### config.mk
export PLATFORM = ihp-sg13g2
export DESIGN_NAME = path_gen
export DESIGN_NICKNAME = d
export VERILOG_FILES = /design/src/rtl/path_gen.sv
export SDC_FILE = /design/constraint.sdc
export NUM_CORES = 1
export LEC_CHECK = 0
export BUFFER_PORTS_ARGS = -buffer_cell sg13g2_buf_4
export CAP_MARGIN = 20
export CELL_PAD_IN_SITES_DETAIL_PLACEMENT = 1
export CELL_PAD_IN_SITES_GLOBAL_PLACEMENT = 1
export CORE_ASPECT_RATIO = 0.8
export CORE_UTILIZATION = 47
export CTS_BUF_LIST = sg13g2_buf_8
export DETAILED_ROUTE_END_ITERATION = 16
export PLACE_DENSITY_LB_ADDON = 0.1
export SLEW_MARGIN = 20
export SYNTH_ARGS = -nofsm -noshare
export SYNTH_HDL_FRONTEND = slang
export SYNTH_SLANG_ARGS = --single-unit
export TNS_END_PERCENT = 5
### constraint.sdc
create_clock -name clk -period 3.55 [get_ports clk]
set_clock_uncertainty 0.15 [all_clocks]
set_input_delay 0.71 -clock clk [delete_from_list [all_inputs] [get_ports clk]]
set_output_delay 0.71 -clock clk [all_outputs]
set_load 0.01 [all_outputs]
### src/rtl/path_gen.sv
// Monte Carlo random-walk price-path source: LFSR-driven steps with clamping, streamed over valid/ready.
// Optional antithetic pairing of even/odd paths is enabled by defining PATH_GEN_ANTITHETIC_EN.
module path_gen #(
    parameter int DATA_W  = 12,
    parameter int SIGMA_W = 6,
    parameter int STEP_W  = 10,
    parameter int PATH_W  = 16
) (
    input  logic              clk,
    input  logic              rst_n,
    input  logic              start,
    input  logic [15:0]       seed,
    input  logic [DATA_W-1:0] s0,
    input  logic [7:0]        drift,
    input  logic [PATH_W-1:0] num_paths,
    input  logic [STEP_W-1:0] num_steps,
    output logic [DATA_W-1:0] path,
    output logic              path_valid,
    input  logic              path_ready,
    output logic              path_last,
    output logic              busy,
    output logic              done
);

    // Handshake: a sample transfers on a rising edge where path_valid & path_ready are both high;
    // path and path_last are held unchanged while path_valid is high and path_ready is low.

    localparam int SUM_W = DATA_W + 2;
    localparam logic [SUM_W-1:0] HALF = SUM_W'(1) << (SIGMA_W - 1);
    localparam logic [15:0] SEED_DEFAULT = 16'hACE1;

    typedef enum logic [1:0] {
        S_IDLE,
        S_LOAD,
        S_RUN,
        S_DONE
    } state_t;

    state_t state, state_next;

    logic [15:0]       lfsr_q;
    logic [DATA_W-1:0] s0_q;
    logic [7:0]        drift_q;
    logic [PATH_W-1:0] paths_q;
    logic [STEP_W-1:0] steps_q;
    logic [STEP_W-1:0] step_cnt;
    logic [PATH_W-1:0] path_cnt;
    logic [DATA_W-1:0] path_q;
    logic              last_q;
`ifdef PATH_GEN_ANTITHETIC_EN
    logic [15:0]       saved_q;
    logic              calc_save;
`endif

    logic              hs;
    logic              at_last_step;
    logic              at_last_path;
    logic              wrap;
    logic              advance;
    logic              calc_en;
    logic [DATA_W-1:0] calc_prev;
    logic [15:0]       calc_src;
    logic              calc_neg;
    logic              next_last;
    logic [15:0]       lfsr_adv;
    logic [SUM_W-1:0]  delta_raw;
    logic [SUM_W-1:0]  delta_ext;
    logic [SUM_W-1:0]  sum;
    logic [DATA_W-1:0] calc_sample;

    function automatic logic [15:0] lfsr_step(input logic [15:0] x);
        logic [15:0] shifted;
        shifted = {1'b0, x[15:1]};
        return x[0] ? (shifted ^ 16'hB400) : shifted;
    endfunction

    assign hs           = (state == S_RUN) && path_ready;
    assign at_last_step = (step_cnt == steps_q - STEP_W'(1));
    assign at_last_path = (path_cnt == paths_q - PATH_W'(1));
    assign wrap         = hs && at_last_step && !at_last_path;
    assign advance      = hs && !at_last_step;

    always_ff @(posedge clk) begin
        if (!rst_n) begin
            state <= S_IDLE;
        end else begin
            state <= state_next;
        end
    end

    always_comb begin
        state_next = state;
        case (state)
            S_IDLE: begin
                if (start) begin
                    if (num_paths == '0 || num_steps == '0) begin
                        state_next = S_DONE;
                    end else begin
                        state_next = S_LOAD;
                    end
                end
            end
            S_LOAD: state_next = S_RUN;
            S_RUN: begin
                if (hs && at_last_step && at_last_path) begin
                    state_next = S_DONE;
                end
            end
            S_DONE:  state_next = S_IDLE;
            default: state_next = S_IDLE;
        endcase
    end

    // Select where the next sample comes from: s0 at a path start, else the presented sample.
    always_comb begin
        calc_en   = 1'b0;
        calc_prev = s0_q;
        calc_src  = lfsr_q;
        calc_neg  = 1'b0;
        next_last = 1'b0;
`ifdef PATH_GEN_ANTITHETIC_EN
        calc_save = 1'b0;
`endif
        if (state == S_LOAD) begin
            calc_en   = 1'b1;
            next_last = (steps_q == STEP_W'(1));
`ifdef PATH_GEN_ANTITHETIC_EN
            calc_save = 1'b1;
`endif
        end else if (wrap) begin
            calc_en   = 1'b1;
            next_last = (steps_q == STEP_W'(1));
`ifdef PATH_GEN_ANTITHETIC_EN
            if (!path_cnt[0]) begin
                calc_src = saved_q;
                calc_neg = 1'b1;
            end else begin
                calc_save = 1'b1;
            end
`endif
        end else if (advance) begin
            calc_en   = 1'b1;
            calc_prev = path_q;
            next_last = (step_cnt + STEP_W'(1) == steps_q - STEP_W'(1));
`ifdef PATH_GEN_ANTITHETIC_EN
            calc_neg = path_cnt[0];
`endif
        end
    end

    // Two's-complement arithmetic in SUM_W bits; the top bit marks a negative sum.
    always_comb begin
        lfsr_adv  = lfsr_step(calc_src);
        delta_raw = {{(SUM_W - SIGMA_W){1'b0}}, lfsr_adv[SIGMA_W-1:0]} - HALF;
        delta_ext = calc_neg ? (~delta_raw + SUM_W'(1)) : delta_raw;
        sum       = {2'b00, calc_prev} + {{(SUM_W - 8){drift_q[7]}}, drift_q} + delta_ext;
        if (sum[SUM_W-1]) begin
            calc_sample = '0;
        end else if (sum[DATA_W]) begin
            calc_sample = '1;
        end else begin
            calc_sample = sum[DATA_W-1:0];
        end
    end

    always_ff @(posedge clk) begin
        if (!rst_n) begin
            lfsr_q   <= SEED_DEFAULT;
            s0_q     <= '0;
            drift_q  <= '0;
            paths_q  <= '0;
            steps_q  <= '0;
            step_cnt <= '0;
            path_cnt <= '0;
            path_q   <= '0;
            last_q   <= 1'b0;
        end else begin
            if (state == S_IDLE && start) begin
                lfsr_q   <= (seed == 16'h0000) ? SEED_DEFAULT : seed;
                s0_q     <= s0;
                drift_q  <= drift;
                paths_q  <= num_paths;
                steps_q  <= num_steps;
                step_cnt <= '0;
                path_cnt <= '0;
            end
            if (calc_en) begin
                lfsr_q <= lfsr_adv;
                path_q <= calc_sample;
                last_q <= next_last;
            end
            if (wrap) begin
                path_cnt <= path_cnt + PATH_W'(1);
                step_cnt <= '0;
            end else if (advance) begin
                step_cnt <= step_cnt + STEP_W'(1);
            end
        end
    end

`ifdef PATH_GEN_ANTITHETIC_EN
    // The pre-advance state is kept so the odd partner replays the same deltas, mirrored.
    always_ff @(posedge clk) begin
        if (!rst_n) begin
            saved_q <= '0;
        end else if (calc_en && calc_save) begin
            saved_q <= calc_src;
        end
    end
`endif

    assign path       = path_q;
    assign path_last  = last_q;
    assign path_valid = (state == S_RUN);
    assign busy       = (state == S_LOAD) || (state == S_RUN);
    assign done       = (state == S_DONE);

endmodule

# Word level (Yosys, flattened, before mapping)
# Index checks and enable logic that the tools add are counted.
classes:
  add_sub_neg: 7
  eq_ne: 9
  mux: 23
  bitwise_logic: 2
  n_reduce_logical: 19
op_table:
  columns: ["operator", "count"]
  rows:
  - ["16-bit 2-to-1 mux", 6]
  - ["12-bit 2-to-1 mux", 5]
  - ["16-bit zero test", 2]
  - ["10-bit equality test", 2]
  - ["10-bit 2-to-1 mux", 2]
  - ["16-bit by 1-bit adder with 16-bit output, second input constant", 1]
  - ["16-bit equality test", 1]
  - ["16-bit by 1-bit subtractor with 16-bit output, second input constant", 1]
  - ["13-bit by 8-bit adder with 14-bit output", 1]
  - ["14-bit adder", 1]
  - ["10-bit by 1-bit adder with 10-bit output, second input constant", 1]
  - ["10-bit by 1-bit equality test with 1-bit output, second input constant", 1]
  - ["10-bit zero test", 1]
  - ["10-bit by 1-bit subtractor with 10-bit output, second input constant", 1]
  - ["2-bit one-hot mux with 4 select lines", 1]
  - ["6-bit by 6-bit subtractor with 7-bit output, second input constant", 1]
  - ["1-bit logical AND", 6]
  - ["1-bit 2-to-1 mux", 6]
  - ["2-bit 2-to-1 mux", 3]
  - ["2-bit nonzero test", 3]
  - ["2-bit equality test, second input constant", 2]
  - ["3-bit inverter with 4-bit output", 1]
  - ["2-bit by 1-bit equality test with 1-bit output, second input constant", 1]
  - ["1-bit zero test", 2]
  - ["7 further kinds", 8]
word_totals:
  regBits: 103
  in_bits: 66
  out_inout_bits: 16
  wordCells: 70

# Logic depth before layout (Yosys ltp)
# Gate-level depths: netlist of run 1.
logic_depth:
  depth_word: 11
  mapped_depth: 23
  ltp_nobuf: 18

# Worst setup path after synthesis of run 1
# No wires, ideal clock.
synth_timing:
  path_type: "reg-to-reg"
  startpoint: "reg steps_q[1]"
  endpoint: "reg path_q[0] (netlist: path[0])"
  setup_ps: 128
  arrival_ps: 2890
  required_time_ps: 3272
  path_slack_ps: 382
  stages_incl_launch_ff: 21
  n_path_buf: 2
  period_less_slack_ps: 3168
  cell_sequence: "dfrbpq_1 > buf_4 > nor3_1 > buf_2 > nand3_1 > mux2_1 > nor4_2 > a21oi_2 > mux2_1 > xnor2_1 > nor4_2 > nor4_1 > nor4_2 > nor4_1 > nor3_2 > a221oi_1 > nor4_2 > nand2_2 > a21oi_2 > nand2_2 > o21ai_1"
synth_between:
  elab_chain_cells: 11
  word_cells_on_any_way: 16
  classes_between: "add/sub (3); eq/ne (1); mux (8); reduce/logical (4)"
synth_lines:
  columns: ["item", "line_no", "rtl"]
  rows:
  - ["start: declaration", "45", "logic [STEP_W-1:0] steps_q;"]
  - ["start signal: assignment", "183", "steps_q <= num_steps;"]
  - ["10-bit by 1-bit subtractor with 10-bit output (*)", "78", "assign at_last_step = (step_cnt == steps_q - STEP_W'(1));"]
  - ["10-bit equality test (*)", "78", null]
  - ["1-bit zero test", "81", "assign advance = hs && !at_last_step;"]
  - ["1-bit logical AND", "81", null]
  - ["12-bit 2-to-1 mux", "141", "end else if (advance) begin"]
  - ["12-bit 2-to-1 mux", "130", "end else if (wrap) begin"]
  - ["12-bit 2-to-1 mux", "124", "if (state == S_LOAD) begin"]
  - ["13-bit by 8-bit adder with 14-bit output", "156", "sum = {2'b00, calc_prev} + {{(SUM_W - 8){drift_q[7]}}, drift_q} + delta_ext;"]
  - ["14-bit adder", "156", null]
  - ["12-bit 2-to-1 mux", "159", "end else if (sum[DATA_W]) begin"]
  - ["12-bit 2-to-1 mux", "157", "if (sum[SUM_W-1]) begin"]
  - ["end signal: assignment", "189", "path_q <= calc_sample;"]
  - ["end: declaration", "48", "logic [DATA_W-1:0] path_q;"]
# Mark *: on every way between the ends. The rest lies on a longest branch, timed or not.
# A chain may end at the register's enable or synchronous reset.

# Final worst setup path of run 1
layout_timing:
  startpoint: "reg step_cnt[9]"
  endpoint: "reg path_q[9] (netlist: path[9])"
layout_between:
  elab_chain_cells: 10
  word_cells_on_any_way: 15
  classes_between: "add/sub (2); eq/ne (1); mux (8); reduce/logical (4)"
layout_lines:
  columns: ["item", "line_no", "rtl"]
  rows:
  - ["start: declaration", "46", "logic [STEP_W-1:0] step_cnt;"]
  - ["start signal: assignment", "196", "step_cnt <= step_cnt + STEP_W'(1);"]
  - ["10-bit equality test (*)", "78", null]
  - ["1-bit zero test", "81", null]
  - ["1-bit logical AND", "81", null]
  - ["12-bit 2-to-1 mux", "141", null]
  - ["12-bit 2-to-1 mux", "130", null]
  - ["12-bit 2-to-1 mux", "124", null]
  - ["13-bit by 8-bit adder with 14-bit output", "156", null]
  - ["14-bit adder", "156", null]
  - ["12-bit 2-to-1 mux", "159", null]
  - ["12-bit 2-to-1 mux", "157", null]
# Marked as above.

==> results of run 1 <==
[cell usage after synthesis]
| cell | n | area, sq um |
|---|---|---|
| or3_1 | 1 | 12.7 |
| nand3_1 | 28 | 254 |
| dfrbpq_1 | 103 | 5050 |
| nand2_1 | 151 | 1100 |
| buf_2 | 4 | 36.3 |
| buf_4 | 3 | 43.5 |
| a21o_1 | 11 | 140 |
| nand2b_1 | 18 | 163 |
| nand2_2 | 2 | 21.8 |
| or4_1 | 2 | 29.0 |
| nor4_2 | 6 | 131 |
| tiehi | 1 | 7.26 |
| and3_1 | 5 | 63.5 |
| mux2_1 | 20 | 363 |
| nor2b_1 | 33 | 299 |
| a21oi_2 | 2 | 29.0 |
| and2_1 | 35 | 318 |
| nor4_1 | 27 | 294 |
| a21oi_1 | 104 | 943 |
| nor3_2 | 3 | 49.0 |
| nand4_1 | 5 | 54.4 |
| xor2_1 | 21 | 305 |
| xnor2_1 | 38 | 552 |
| o21ai_1 | 71 | 644 |
| inv_1 | 29 | 158 |
| nor3_1 | 35 | 318 |
| nor2_1 | 67 | 486 |
| or2_1 | 5 | 45.4 |
| a22oi_1 | 32 | 347 |
| buf_1 | 67 | 486 |
| a221oi_1 | 7 | 102 |
| and4_1 | 3 | 43.5 |
[power groups by stage]
stage                     registers, mW  logic, mW  clock network (mW)
final                              1.69      0.541               0.671
after global routing               1.69      0.601               0.734
after CTS                          1.69      0.521               0.685
after detailed placement           1.70      0.514                   0
after global placement             1.70      0.499                   0
after floorplan                    1.68      0.355                   0
[timing repair]
action,4_1_cts,5_1_grt
gates resized for setup,2,31
hold buffers,0,0
endpoints found under the setup margin,12,31
pin swaps,6,26
setup buffers,5,17
[cell type report]
class                           instances  area share
Multi-Input combinational cell        732       0.461
Sequential cell                       103       0.323
Timing Repair Buffer                  192       0.129
Tie cell                              103      0.0477
Clock buffer                           17      0.0256
Inverter                               29      0.0101
Clock inverter                          9     0.00313
[flip-flops by register name, indices dropped and copies added, names as in the netlist]
register   count
step_cnt      10
paths_q       16
steps_q       10
calc_src      16
path_cnt      16
drift_q        8
path_last      1
s0_q          12
path          12
state          2
[metal layers]
layer / GRT usage / vias to the layer above
Metal2: 0.247 / 3243
Metal4: 0.000654 / 0
Metal5: 0 / -
Metal1: - / 3683
Metal3: 0.168 / 93
[tightest hold or removal path, delay by kind of cell, from the launching register on]
family | cells | cell delay [ns]
compound gates | 1 | 0.05
flops | 1 | 0.18
simple gates | 1 | 0.03
[cells by family (layout without fill, tap and decap cells)]
logic type	Yosys count	count (layout)	synth area share
xor+xnor	59	59	0.0665
compound gates	227	227	0.171
mux	20	20	0.0282
buf+inv	103	247	0.0562
flops	103	103	0.392
simple gates	426	426	0.286
other cells	1	103	0.000564
[worst max path at each step]
| stage | end | slack (ns) | cells after the start |
|---|---|---|---|
| 6_report | path[9]$_SDFFE_PN0P_ | -0.02 | 22 |
| 5_1_grt | path[10]$_SDFFE_PN0P_ | -0.19 | 22 |
| 4_1_cts | path[9]$_SDFFE_PN0P_ | 0.02 | 18 |
| 3_5_place_dp | path[5]$_SDFFE_PN0P_ | -0.15 | 21 |
| 3_3_place_gp | path[2]$_SDFFE_PN0P_ | 0.07 | 20 |
| 2_1_floorplan | path[0]$_SDFFE_PN0P_ | 0.38 | 20 |
==> results.yml, run 1 <==
power_and_ir_drop:
  power_density_nw_per_um2: 185
  p_sw_frac: 0.228
  p_switching_uw: 662
  p_clk_frac: 0.231
  p_comb_frac: 0.186
  vdd_drop_max_mv: 3.51
  seq_power_share: 0.582
  p_int_mw: 2.24
  p_leak_nw: 634
  finalPower_mw: 2.90
hold_path:
  hold_class: "reg2reg"
  min_from: "calc_src[8]$_SDFFE_PN0P_"
  hold_depth: 2
  hold_end: "calc_src[8]$_SDFFE_PN0P_"
critical_path:
  crit_family: "simple AND/OR/NAND/NOR gates"
  crit_chain: "xnor2_1 -> mux2_1 -> mux2_1 -> nor4_2 -> a21oi_2 -> mux2_2 -> xnor2_1 -> nor4_2 -> buf_2 -> nor4_2 -> nor4_2 -> buf_8 -> nor4_2 -> nor3_2 -> buf_1 -> a21oi_2 -> nor4_2 -> nand4_1 -> buf_2 -> buf_1 -> and2_1 -> o21ai_1"
  cp.arrival_ns: 3.52
  slowest_delay_ns: 0.28
  worst-path-buf-inv: 5
  end_kind: "register"
  cpMaxStageDelayCell: "nor4_2"
  required_ns: 3.50
  path_class: "reg2reg"
  cp-startpoint: "step_cnt[9]$_SDFFE_PP0P_"
  critPathLaunchType: "register"
  r2r_cells: 22
  cp_common_cell: "nor4_2"
  rr_endpoint: "path[9]$_SDFFE_PN0P_"
  crit_fanout: 5
  r2r_setup_slack_ns: -0.02
  regToRegStartpoint: "step_cnt[9]$_SDFFE_PP0P_"
yosys:
  syn_area_per_cell_sq_um: 13.7
  synth_area_sq_um: 12900
  syn_inst: 939
  seq_area_frac_synth: 0.392
  yosysUniqueCellTypes: 32
  ys_seq_elements: 103
  yosysWarnings: 1
cells_and_area:
  nets: 1244
  final_common_cell: "nand2_1"
  regArea_sq_um: 5060
  final_util: 0.590
  stdcell_count: 1185
  final_cell_area_sq_um: 15700
  final_cell_mix: "nand2_1, tiehi, a21oi_1"
  nFillCells: 1900
  drive_gt1_frac: 0.126
  num_antenna_cells: 0
  multi_input_area_sq_um: 7230
  area_delta_synth_final_pct: 21.7
floorplan:
  fp.dieH_um: 183
  std_cell_rows: 38
  boundaryPins: 82
  initial_core_util: 0.485
  core_region_area_sq_um: 26500
  dieWidth_um: 220
  nWellTaps: 0
  die_area_sq_um: 40300
drt:
  route.metal4.wl_um: 631
  dr.pass1.iters: 4
  dr_total_vias: 7019
  top_layer: "Metal4"
  metal2_length_um: 16100
  antenna_left: 0
  drt_iter0_drc: 318
  drc: 0
  routed_wl_um: 30600
  wl_metal3_um: 13800
  wl_per_cell_um: 25.8
  viasPerCell: 5.92
global_route:
  grt_usage: 0.102
  grt_max_degree: 17
  antenna_found_initial: 0
  grt_pass1_vias: 7390
  grt_first_pass_wirelength_um: 48400
  grt_overflow_total: 0
place:
  dpl-instance-area_sq_um: 14900
  place_inst: 1137
  port_buffers: 81
  pre_cts_slack_ns: -0.148
  dp_hpwl_um: 24400
  gp_congestion: 0.530
clock_tree:
  cts_buffer_depth: 2
  clock_latency_ns: 0.24
  cts-root-buf: "buf_8"
  clk_pin_slew_ns: 0.03
  cts_tree: "built"
  numClockSinks: 103
  cts_made_buffers: 17
  htree_levels: 4
timing:
  finalCritPeriodShare: 1.00
  hold_viol: 0
  finalWorstSetupSlack_ns: -0.0161
  fmax_mhz: 280
  drv_slew: 0
  whs_ns: 0.153
  fin_crit_ns: 3.57
  slew_headroom: 0.854
  grt_setup_unrepaired: "yes"
  drv_fanout: 1
  worst_pin_slew_ns: 0.366
  setup_tns_ns: -0.0187
  setup_viol: 2
status:
  status: "finished, violations left"
  failed_checks: "max-fanout violations, negative setup slack"
job:
  cap_violations: 0
Note: power is estimated with default switching activity, not from simulation.
==> run 2, diff against run 1 <==
CELL_PAD_IN_SITES_DETAIL_PLACEMENT = default   (was 1)
CELL_PAD_IN_SITES_GLOBAL_PLACEMENT = default   (was 1)
CORE_UTILIZATION = 50   (was 47)
PLACE_DENSITY = 0.7   (was default)
PLACE_DENSITY_LB_ADDON = default   (was 0.1)
SETUP_SLACK_MARGIN = 0.5   (was default)
==> run 2 against run 1 <==
The run ends with max-fanout violations unresolved. Core utilization increased by 3.7 points. Critical path depth increased by 3. Cell area increased by 0.20%. Cell count decreased by 0.34%. Die area decreased by 5.0%. Combinational power decreased by 4%. Sequential power about the same. Power decreased by 0.87%. Sequential share of layout area decreased by 0.13 points. Critical endpoint is now path[7]$_SDFFE_PN0P_. Largest power group unchanged.
==> results.yml, run 2 (synthesis gave the netlist of run 1 again) <==
drt:
  drc: 0
  viasPerCell: 5.79
  top_layer: "Metal5"
  wl_per_cell_um: 22.4
  dr_total_vias: 6834
  drt_iter0_drc: 314
  dr.pass1.iters: 4
  antenna_left: 0
  routed_wl_um: 26500
  wl_metal3_um: 12400
  metal2_length_um: 13500
  route.metal4.wl_um: 592
clock_tree:
  cts_made_buffers: 17
  numClockSinks: 103
  clk_pin_slew_ns: 0.03
  cts_buffer_depth: 2
  cts-root-buf: "buf_8"
  clock_latency_ns: 0.24
  htree_levels: 4
  cts_tree: "built"
  cts-hold-fix-buffers: 0
critical_path:
  slowest_delay_ns: 0.22
  cp_common_cell: "buf_1"
  cp.arrival_ns: 3.43
  critPathLaunchType: "register"
  cp-startpoint: "steps_q[3]$_SDFFE_PN0P_"
  regToRegStartpoint: "steps_q[3]$_SDFFE_PN0P_"
  cpMaxStageDelayCell: "dfrbpq_1"
  path_class: "reg2reg"
  worst-path-buf-inv: 10
  cp_num_cells: 25
  end_kind: "register"
  r2r_cells: 25
  crit_fanout: 7
  crit_family: "buffers and inverters"
  required_ns: 3.51
power_and_ir_drop:
  power_density_nw_per_um2: 183
  finalPower_mw: 2.88
  vdd_drop_max_mv: 2.93
  p_leak_nw: 649
global_route:
  grt_pass1_vias: 6915
  grt_first_pass_wirelength_um: 42400
  grt_usage: 0.0935
  antenna_found_initial: 0
  grt_overflow_total: 0
  grt_max_degree: 17
cells_and_area:
  area_delta_synth_final_pct: 21.9
  nFillCells: 1417
  multi_input_area_sq_um: 7270
  final_cell_area_sq_um: 15700
  drive_gt1_frac: 0.128
  nets: 1240
  regArea_sq_um: 5050
  final_cell_mix: "nand2_1, tiehi, a21oi_1"
  final_common_cell: "nand2_1"
  stdcell_count: 1181
  num_antenna_cells: 0
floorplan:
  initial_core_util: 0.514
  core_region_area_sq_um: 25000
  fp.dieH_um: 179
  std_cell_rows: 37
  dieWidth_um: 214
  boundaryPins: 82
  die_area_sq_um: 38300
  nWellTaps: 0
timing:
  drv_slew: 0
  fmax_mhz: 289
  whs_ns: 0.152
  hold_viol: 0
  drv_fanout: 1
  finalCritPeriodShare: 0.976
  setup_tns_ns: 0
  grt_setup_unrepaired: "yes"
  worst_pin_slew_ns: 0.429
  fin_crit_ns: 3.47
  setup_viol: 0
  slew_headroom: 0.829
place:
  dpl-instance-area_sq_um: 14800
  dp_hpwl_um: 20900
  place_inst: 1120
  port_buffers: 81
  gp_congestion: 0.517
job:
  cap_violations: 0
status:
  failed_checks: "max-fanout violations"
  status: "finished, violations left"
hold_path:
  hold_class: "reg2reg"
  hold_depth: 2
  min_from: "path[8]$_SDFFE_PN0P_"
[run 2: cell types whose count changed in the layout (fill, tap and decap cells not counted), sizes merged]
| cell | before | now |
|---|---|---|
| buf | 209 | 205 |
[run 2: worst reg2reg max path, stage delays in order, from the launching register on]
cell,delay (ns)
dfrbpq_1,0.22
buf_1,0.17
inv_1,0.07
a221oi_1,0.15
a221oi_1,0.09
nor4_2,0.22
a21oi_2,0.16
mux2_2,0.19
xnor2_1,0.21
buf_1,0.13
a21oi_2,0.11
nor4_2,0.18
nor4_2,0.08
buf_8,0.09
buf_1,0.06
buf_1,0.06
buf_1,0.07
buf_1,0.07
buf_1,0.08
nor3_2,0.11
buf_1,0.15
nor3_1,0.06
nor4_1,0.19
xnor2_1,0.10
a21o_1,0.12
a21oi_1,0.07
[run 2: stage by stage]
step	util	worst slack (ns)
3_5_place_dp	0.589	-0.0288
3_3_place_gp	0.589	0.175
4_1_cts	0.611	0.0452
2_1_floorplan	-	0.493
5_1_grt	0.627	-0.136
6_report	0.627	0.0843
[run 2: worst paths after layout]
check | to | slack, ns
min reg2reg | path[8]$_SDFFE_PN0P_ | 0.15
max | path[7]$_SDFFE_PN0P_ | 0.08
min | path[8]$_SDFFE_PN0P_ | 0.15
max reg2reg | path[7]$_SDFFE_PN0P_ | 0.08
[run 2: cell type report]
class / instances / share of cell area
Multi-Input combinational cell: 732 / 0.463
Tie cell: 103 / 0.0476
Clock buffer: 17 / 0.0255
Sequential cell: 103 / 0.322
Inverter: 29 / 0.0101
Timing Repair Buffer: 188 / 0.129
Clock inverter: 9 / 0.00312
[run 2: metal layers]
layer / track usage / vias up
Metal1: - / 3666
Metal2: 0.218 / 3043
Metal3: 0.161 / 121
Metal4: 0 / 4
Metal5: 0 / -
[run 2: what timing repair did]
item                       4_1_cts  5_1_grt
pin swaps                       10       29
setup endpoints to repair       39       56
resized for setup                3       30
setup buffers                   11       24
[run 2: power by group]
| part | switching (mW) | internal (mW) |
|---|---|---|
| clock network | 0.307 | 0.357 |
| registers | 0.0439 | 1.64 |
| logic | 0.286 | 0.236 |
| total | 0.637 | 2.24 |
